===== src/rtl/mux_gea0_pkg.sv =====
// Shared constants, FSM state type and elaboration helpers for the N:1 handshake mux.
package mux_gea0_pkg;

    localparam logic MODE_DIRECT = 1'b0;
    localparam logic MODE_RR     = 1'b1;

    typedef enum logic {ST_OPEN, ST_LOCK} state_e;

    function automatic int unsigned clog2(input int unsigned n);
        int unsigned r;
        r = 0;
        for (int unsigned i = 0; i < 32; i++) begin
            if ((64'd1 << i) < 64'(n)) r = i + 1;
        end
        return r;
    endfunction

endpackage


===== src/rtl/rr_arb_nx1_gea0.sv =====
// Combinational round-robin pick: first requester strictly after ptr, wrapping modulo NCH.
module rr_arb_nx1_gea0 #(
    parameter int unsigned NCH  = 4,
    parameter int unsigned SELW = 2
) (
    input  logic [NCH-1:0]  req_i,
    input  logic [SELW-1:0] ptr_i,
    output logic            gnt_vld_o,
    output logic [SELW-1:0] gnt_idx_o
);

    logic [2*NCH-1:0] req_dbl;
    logic [NCH-1:0]   req_rot;

    // Rotating a doubled copy puts channel ptr+1 at bit 0.
    assign req_dbl = {req_i, req_i};
    assign req_rot = NCH'(req_dbl >> (32'(ptr_i) + 32'd1));

    always_comb begin
        logic [NCH-1:0] rot_sh;
        gnt_vld_o = 1'b0;
        gnt_idx_o = '0;
        rot_sh    = '0;
        for (int unsigned i = 0; i < NCH; i++) begin
            rot_sh = req_rot >> i;
            if (!gnt_vld_o && rot_sh[0]) begin
                gnt_vld_o = 1'b1;
                gnt_idx_o = SELW'((32'(ptr_i) + 32'd1 + i) % NCH);
            end
        end
    end

endmodule


===== src/rtl/mux_nchx1_hs_gea0.sv =====
// Registered N:1 data mux with valid/ready on every port, DIRECT or round-robin grant,
// and grant locking across multi-beat packets framed by in_last.
module mux_nchx1_hs_gea0
    import mux_gea0_pkg::*;
#(
    parameter int unsigned WIDTH = 8,
    parameter int unsigned NCH   = 4,
    parameter int unsigned SELW  = 2
) (
    input  logic               clk,
    input  logic               rst_n,
    input  logic               mode_i,
    input  logic [SELW-1:0]    sel_i,
    input  logic [NCH-1:0]     in_valid_i,
    output logic [NCH-1:0]     in_ready_o,
    input  logic [NCH*WIDTH-1:0] in_data_i,
    input  logic [NCH-1:0]     in_last_i,
    output logic               out_valid_o,
    input  logic               out_ready_i,
    output logic [WIDTH-1:0]   out_data_o,
    output logic               out_last_o,
    output logic [SELW-1:0]    out_ch_o
);

    if (NCH < 2 || NCH > 16 || SELW < clog2(NCH)) begin : g_param_err
        $error("mux_nchx1_hs_gea0: NCH must be 2..16 and SELW >= clog2(NCH)");
    end

    state_e            state_q;
    logic [SELW-1:0]   lock_ch_q;
    logic [SELW-1:0]   ptr_q;
    logic              out_valid_q;
    logic [WIDTH-1:0]  out_data_q;
    logic              out_last_q;
    logic [SELW-1:0]   out_ch_q;

    logic              rr_vld;
    logic [SELW-1:0]   rr_idx;
    logic              grant_vld;
    logic [SELW-1:0]   grant_idx;
    logic              load_ok;
    logic              xfer;
    logic [NCH-1:0]    hit;
    logic [NCH*WIDTH-1:0] data_masked;
    logic [WIDTH-1:0]  data_d;
    logic              last_d;

    rr_arb_nx1_gea0 #(
        .NCH  (NCH),
        .SELW (SELW)
    ) u_arb (
        .req_i     (in_valid_i),
        .ptr_i     (ptr_q),
        .gnt_vld_o (rr_vld),
        .gnt_idx_o (rr_idx)
    );

    always_comb begin
        grant_vld = 1'b0;
        grant_idx = '0;
        if (state_q == ST_LOCK) begin
            grant_vld = 1'b1;
            grant_idx = lock_ch_q;
        end else if (mode_i == MODE_RR) begin
            grant_vld = rr_vld;
            grant_idx = rr_idx;
        end else if (32'(sel_i) < NCH) begin
            grant_vld = 1'b1;
            grant_idx = sel_i;
        end
    end

    assign load_ok = !out_valid_q || out_ready_i;

    for (genvar k = 0; k < NCH; k++) begin : g_ch
        assign hit[k] = grant_vld && (grant_idx == SELW'(k));
        // Reset gating keeps every channel stalled while the block is held in reset.
        assign in_ready_o[k] = rst_n && load_ok && hit[k];
        assign data_masked[k*WIDTH +: WIDTH] = {WIDTH{hit[k]}} & in_data_i[k*WIDTH +: WIDTH];
    end

    always_comb begin
        data_d = '0;
        for (int unsigned k = 0; k < NCH; k++) begin
            data_d = data_d | WIDTH'(data_masked >> (k * WIDTH));
        end
    end

    assign last_d = |(hit & in_last_i);
    assign xfer   = |(in_valid_i & in_ready_o);

    always_ff @(posedge clk or negedge rst_n) begin
        if (!rst_n) begin
            state_q     <= ST_OPEN;
            lock_ch_q   <= '0;
            ptr_q       <= SELW'(NCH - 1);
            out_valid_q <= 1'b0;
            out_data_q  <= '0;
            out_last_q  <= 1'b0;
            out_ch_q    <= '0;
        end else begin
            if (xfer) begin
                out_valid_q <= 1'b1;
                out_data_q  <= data_d;
                out_last_q  <= last_d;
                out_ch_q    <= grant_idx;
            end else if (out_ready_i) begin
                out_valid_q <= 1'b0;
            end
            if (xfer) begin
                if (last_d) begin
                    state_q <= ST_OPEN;
                    ptr_q   <= grant_idx;
                end else if (state_q == ST_OPEN) begin
                    state_q   <= ST_LOCK;
                    lock_ch_q <= grant_idx;
                end
            end
        end
    end

    assign out_valid_o = out_valid_q;
    assign out_data_o  = out_data_q;
    assign out_last_o  = out_last_q;
    assign out_ch_o    = out_ch_q;

endmodule


===== config.mk =====
export PLATFORM = ihp-sg13g2
export DESIGN_NAME = mux_nchx1_hs_gea0
export DESIGN_NICKNAME = d
export VERILOG_FILES = /design/src/rtl/mux_gea0_pkg.sv /design/src/rtl/rr_arb_nx1_gea0.sv /design/src/rtl/mux_nchx1_hs_gea0.sv
export SDC_FILE = /design/constraint.sdc
export NUM_CORES = 1
export LEC_CHECK = 0
export BUFFER_PORTS_ARGS = -buffer_cell sg13g2_buf_2
export CAP_MARGIN = 20
export CORE_UTILIZATION = 52
export DETAILED_ROUTE_END_ITERATION = 6
export PLACE_DENSITY = 0.85
export SLEW_MARGIN = 25
export SYNTH_ARGS = -nofsm -noshare
export SYNTH_HDL_FRONTEND = slang
export SYNTH_SLANG_ARGS = --single-unit
export TNS_END_PERCENT = 50

===== constraint.sdc =====
create_clock -name clk -period 2.5 [get_ports clk]
set_input_delay 0.375 -clock clk [delete_from_list [all_inputs] [get_ports clk]]
set_output_delay 0.375 -clock clk [all_outputs]
set_load 0.05 [all_outputs]

==> flow_summary.json, run 1 <==
{
  "ys_top_cells_by_area": "dfrbpq_1, mux4_1, mux2_2, nor2b_1, mux2_1",
  "multiInputGateArea_sq_um": 1628,
  "antenna_found_initial": 0,
  "die_h_um": 106.6,
  "dp_hpwl_mm": 5.074,
  "numCtsBuffers": 5,
  "powerDensity_nw_per_um2": 554.9,
  "p_int_mw": 1.129,
  "hp-class": "flip-flop to flip-flop",
  "via_per_inst": 6.030,
  "fin_crit_ns": 2.071,
  "synthToLayoutAreaGrowth_pct": 21.44,
  "ctsHoldBuffers": 0,
  "top_usage_layer": "Metal2",
  "ys_seq_area_share_pct": 31.25,
  "path_cells": "buf_2, buf_1, nor2b_1, a22oi_1, or3_1, nand4_1, nor4_1, buf_2",
  "setup-tns-final_ns": 0,
  "grt_max_degree": 9,
  "drv_slew": 0,
  "rows": 18,
  "switching_share_pct": 37.13,
  "fin_ws_ns": 0.4286,
  "crit_required_ns": 2.12,
  "numPortBuffers": 61,
  "max_freq_ghz": 0.4828,
  "grt-ovfl-total": 0,
  "min_period_over_period_pct": 82.86,
  "metal4_usage_pct": 0,
  "wl_per_cell_um": 26.07,
  "cts_buffer_depth": 2,
  "rsz0062_at_grt": "no",
  "crit_slowest_cell": "nand4_1",
  "use_metal3_pct": 10.87,
  "maxCapViolCount": 0,
  "path_common_cell": "buf_2",
  "crit_path_end_kind": "primary output",
  "tritoncts": "done",
  "cts_setup_buffers": 0,
  "crit_arrival_ns": 1.70,
  "p_switching_uw": 667.0,
  "skew_ns": 0.003891,
  "drtIter0Drc": 99,
  "tapCellCount": 0,
  "nNetsFinal": 275,
  "worstMarginPinSlew_ns": 0.3641,
  "gp_congestion": 0.4804,
  "ys_top_cells_by_count": "dfrbpq_1, nor2b_1, mux2_2, nand2_1, o21ai_1",
  "setup_violations": 0,
  "grt_usage_pct": 7.561,
  "max_stage_delay_ns": 0.32,
  "finalWirelength_mm": 5.997,
  "clock_latency_ns": 0.19,
  "die_x_um": 106.6,
  "final_util_pct": 66.97,
  "postSynthCellCount": 159,
  "fill_cells": 240,
  "ctsResizeCount": 0,
  "synth.avg_cell_area_sq_um": 16.76,
  "grt_pass1_vias": 1379,
  "netlist.area_leader.share_pct": 31.25,
  "synth_nets": 205,
  "ys_seq_elements": 17,
  "cp-start-kind": "input port",
  "start_util_pct": 55.14,
  "crit_fanout": 8,
  "drive_gt1_share_pct": 36.52,
  "hold_viol_final": 0,
  "coreArea_sq_um": 4834,
  "syn_area_sq_um": 2665,
  "place_ws_ns": 0.3032,
  "h-tree-depth": 2,
  "pwr-share-comb_pct": 57.9,
  "fanout_violations": 0,
  "sequentialPowerShare_pct": 34.1,
  "num_vias": 1387,
  "status": "finished, final reports clean",
  "path_clk_slew_ns": 0.04,
  "synthFlopType": "dfrbpq_1",
  "ir_worst_vdd_mv": 2.673,
  "synth_warnings": 1,
  "synthMostInstantiatedCell": "dfrbpq_1",
  "grt_pass1_wl_mm": 9.302,
  "metal2_usage_pct": 20.58,
  "slew_headroom_pct": 85.48,
  "cts-root-buf": "buf_4",
  "regArea_sq_um": 832.8,
  "route.detailed.drc": 0,
  "clock_sinks": 17,
  "synth_cell_types": 34,
  "fin_total_pwr_mw": 1.796,
  "first_pass_iters": 4,
  "crit_type": "input port to primary output",
  "synth_top_cell_by_area": "dfrbpq_1",
  "diodes": 0,
  "num_io_pins": 62,
  "postRouteAntennaNets": 0,
  "power.static_leakage_nw": 121.1,
  "clkPwrFrac_pct": 8.0,
  "die_area_sq_um": 11360
}
critical path, delay by kind of cell:
kind / cells / cell delay (ns)
simple gates: 4 / 0.75
compound gates: 1 / 0.14
buf+inv: 3 / 0.43
sequential cells by signal, summed over array words and instances (netlist names):
register	count
out_valid_o	1
out_data_o	8
out_last_o	1
out_ch_o	2
state_q	1
lock_ch_q	2
ptr_q	2
metal layers:
| layer | wire length [um] | part of all wire (%) | up-vias |
|---|---|---|---|
| Metal5 | 0 | 0 | - |
| Metal3 | 2336 | 39 | 29 |
| Metal4 | 125 | 2.1 | 0 |
| Metal2 | 3535 | 59 | 613 |
| Metal1 | - | - | 745 |
cell usage in the layout, fill, tap and decap left out, drive strengths merged:
cell / n
a221oi: 4
mux4: 9
nor2: 7
nand3b: 2
and2: 5
and3: 1
dfrbpq: 17
a21o: 4
o21ai: 10
nand2b: 4
mux2: 15
nand2: 10
inv: 10
and4: 1
buf: 79
nor3: 11
nor2b: 14
or3: 4
a22oi: 3
nor4: 4
or2: 4
nand4: 1
nand3: 3
a21oi: 8
kinds of logic after synthesis:
family                 after synthesis  synth area share [%]
AOI/OAI and AO/OA                   29                 11.43
DFF                                 17                 31.25
and+or+nand+nor                     71                 25.87
muxes                               24                 23.76
buffers and inverters               18                 7.693
layout make-up:
type / count / area share [%]
clock buffers: 5 / 2.242
clock inverters: 3 / 0.5045
repair buffers: 74 / 20.07
multi-input cells: 124 / 50.28
inverters: 7 / 1.177
flip-flops and latches: 17 / 25.73
worst paths after layout:
path / slack (ns) / end / depth (start not counted) / start
max in group asynchronous: 1.81 / ptr_q[0] / 2 / rst_n
min in group asynchronous: 0.40 / out_data_o[3] / 1 / rst_n
min: 0.30 / out_ch_o[0] / 2 / out_ch_o[0]
max reg2reg: 0.54 / lock_ch_q[1] / 8 / ptr_q[1]
max: 0.43 / in_ready_o[0] / 8 / in_valid_i[3]
min reg2reg: 0.30 / out_ch_o[0] / 2 / out_ch_o[0]
stage by stage:
| stage | hold WS [ns] | instance area [sq um] | std cells |
|---|---|---|---|
| floorplan | 0.2990 | 2665 | 159 |
| global placement | 0.2868 | 3148 | 222 |
| detailed placement | 0.2889 | 3148 | 222 |
| CTS | 0.3019 | 3237 | 230 |
| global route | 0.3248 | 3237 | 230 |
| finish | 0.3030 | 3237 | 230 |
power by group through the flow:
stage	clock, mW	combinational, mW	sequential, mW
final	0.144	1.04	0.613
after global routing	0.160	1.12	0.626
after CTS	0.148	1.04	0.613
after detailed placement	0	1.04	0.616
after global placement	0	1.03	0.616
after floorplan	0	0.729	0.744
Note: power is estimated with default switching activity, not from simulation.
==> run 2, diff against run 1 <==
- clock period: 2.5 -> 2.15 ns (I/O delays scaled with it)
==> run 2 against run 1 <==
  * Worst hold slack lost 0.0041 ns
  * Sequential share of layout area fell by 0.36 points
  * Clock skew about the same
==> flow_summary.json, run 2 (same netlist as run 1, synthesis figures left out) <==
{
  "crit_start": "ptr_q[0]",
  "dp_hpwl_mm": 5.284,
  "cts_buffer_depth": 2,
  "min_period_over_period_pct": 91.06,
  "postRouteAntennaNets": 0,
  "grt_usage_pct": 7.758,
  "h-tree-depth": 2,
  "clock_latency_ns": 0.19,
  "ctsHoldBuffers": 0,
  "reg2reg_slack_ns": 0.32,
  "path_clk_slew_ns": 0.04,
  "critPathCapture": "in_ready_o[0]",
  "pwr-share-comb_pct": 58.5,
  "power.static_leakage_nw": 116.7,
  "route.detailed.drc": 0,
  "fin_crit_ns": 1.958,
  "diodes": 0,
  "clock_sinks": 17,
  "hp-class": "flip-flop to flip-flop",
  "die_h_um": 106.6,
  "tapCellCount": 0,
  "worstMarginPinSlew_ns": 0.2287,
  "crit_arrival_ns": 1.64,
  "dp.cells": 228,
  "rsz0062_at_grt": "no",
  "maxCapViolCount": 0,
  "ff2ff_path_depth": 8,
  "numPortBuffers": 61,
  "die_area_sq_um": 11360,
  "place_area_sq_um": 3193,
  "ir_worst_vdd_mv": 3.916,
  "timing.rr.end": "lock_ch_q[1]",
  "numCtsBuffers": 5,
  "sequentialPowerShare_pct": 33.7,
  "rows": 18,
  "max_freq_ghz": 0.5108,
  "crit_required_ns": 1.83,
  "final_common_cell": "buf_2",
  "num_io_pins": 62,
  "crit_type": "flip-flop to primary output",
  "slew_headroom_pct": 90.88,
  "die_x_um": 106.6,
  "antenna_found_initial": 0,
  "p_int_mw": 1.329,
  "crit_path_end_kind": "primary output",
  "largest_reg_flops": 8,
  "via_per_inst": 6.089,
  "fin_ws_ns": 0.1922,
  "clkPwrFrac_pct": 7.8,
  "skew_ns": 0.004182,
  "tritoncts": "done",
  "cts_setup_buffers": 0,
  "grt_max_degree": 9,
  "hold_viol_final": 0,
  "wl_per_cell_um": 26.44,
  "final_util_pct": 67.91,
  "ctsResizeCount": 0,
  "setup_violations": 0,
  "synthToLayoutAreaGrowth_pct": 23.14,
  "grt_pass1_wl_mm": 9.511,
  "crit_fanout": 6,
  "final_cell_area_sq_um": 3282,
  "drv_slew": 0,
  "metal4WireLength_um": 94,
  "cts-root-buf": "buf_4",
  "grt_pass1_vias": 1505,
  "switching_share_pct": 37.30,
  "finalWirelength_mm": 6.239,
  "wl_metal2_mm": 3.723,
  "status": "finished, final reports clean",
  "grt-ovfl-total": 0,
  "first_pass_iters": 4,
  "setup-tns-final_ns": 0,
  "start_util_pct": 55.14,
  "num_vias": 1437,
  "gp_congestion": 0.4823,
  "nNetsFinal": 281,
  "drive_gt1_share_pct": 36.02,
  "layout.cells.non_filler": 236,
  "drtIter0Drc": 64,
  "place_ws_ns": 0.2049,
  "cp-start-kind": "flip-flop",
  "final_cell_mix": "buf_2, dfrbpq_1, buf_1",
  "r2r_start": "ptr_q[0]",
  "coreArea_sq_um": 4834,
  "fanout_violations": 0,
  "powerDensity_nw_per_um2": 646.0,
  "wl_metal3_mm": 2.421,
  "p_switching_uw": 790.9
}
[run 2: cell count changes in the layout (fill, tap and decap cells not counted), sizes merged]
cell,previous run,this run
buf,79,85
[run 2: how the worst min path moves through the flow]
stage / from / endpoint / depth (start not counted)
2_1_floorplan: lock_ch_q[0] / lock_ch_q[0] / 1
3_3_place_gp: out_ch_o[0] / out_ch_o[0] / 2
3_5_place_dp: out_ch_o[0] / out_ch_o[0] / 2
4_1_cts: out_ch_o[0] / out_ch_o[0] / 2
5_1_grt: out_ch_o[0] / out_ch_o[0] / 2
6_report: out_ch_o[0] / out_ch_o[0] / 2
[run 2: layout make-up]
cell class	instances	area [sq um]
sequential	17	832.8
multi-input combinational	124	1628
fill	252	1551
clock buffer	5	72.58
inverter	7	38.10
clock inverter	3	16.33
timing repair buffer	80	694.9
[run 2: critical path: stages (launching register included)]
cell,delay [ns]
dfrbpq_1,0.24
buf_1,0.17
nor3_1,0.10
a22oi_1,0.14
or3_1,0.11
nand4_1,0.19
buf_2,0.16
nor4_1,0.15
buf_2,0.19
[run 2: through the flow]
step,power (mW),hold WS [ns]
after floorplan,1.713,0.2990
after CTS,2.123,0.3051
after detailed placement,1.956,0.2938
after global placement,1.938,0.2911
after global routing,2.243,0.3332
final,2.120,0.2989
[run 2: power groups by stage]
stage	combinational, mW	clock (mW)	sequential, mW
floorplan	0.848	0	0.865
global placement	1.22	0	0.717
detailed placement	1.24	0	0.719
CTS	1.24	0.169	0.716
global route	1.33	0.184	0.731
finish	1.24	0.166	0.715
[run 2: routing by layer]
metal	vias up	global-route usage, %	share of wire, %
Metal2	666	20.67	60
Metal1	753	-	-
Metal5	-	0	0
Metal3	18	11.49	39
Metal4	0	0	1.5
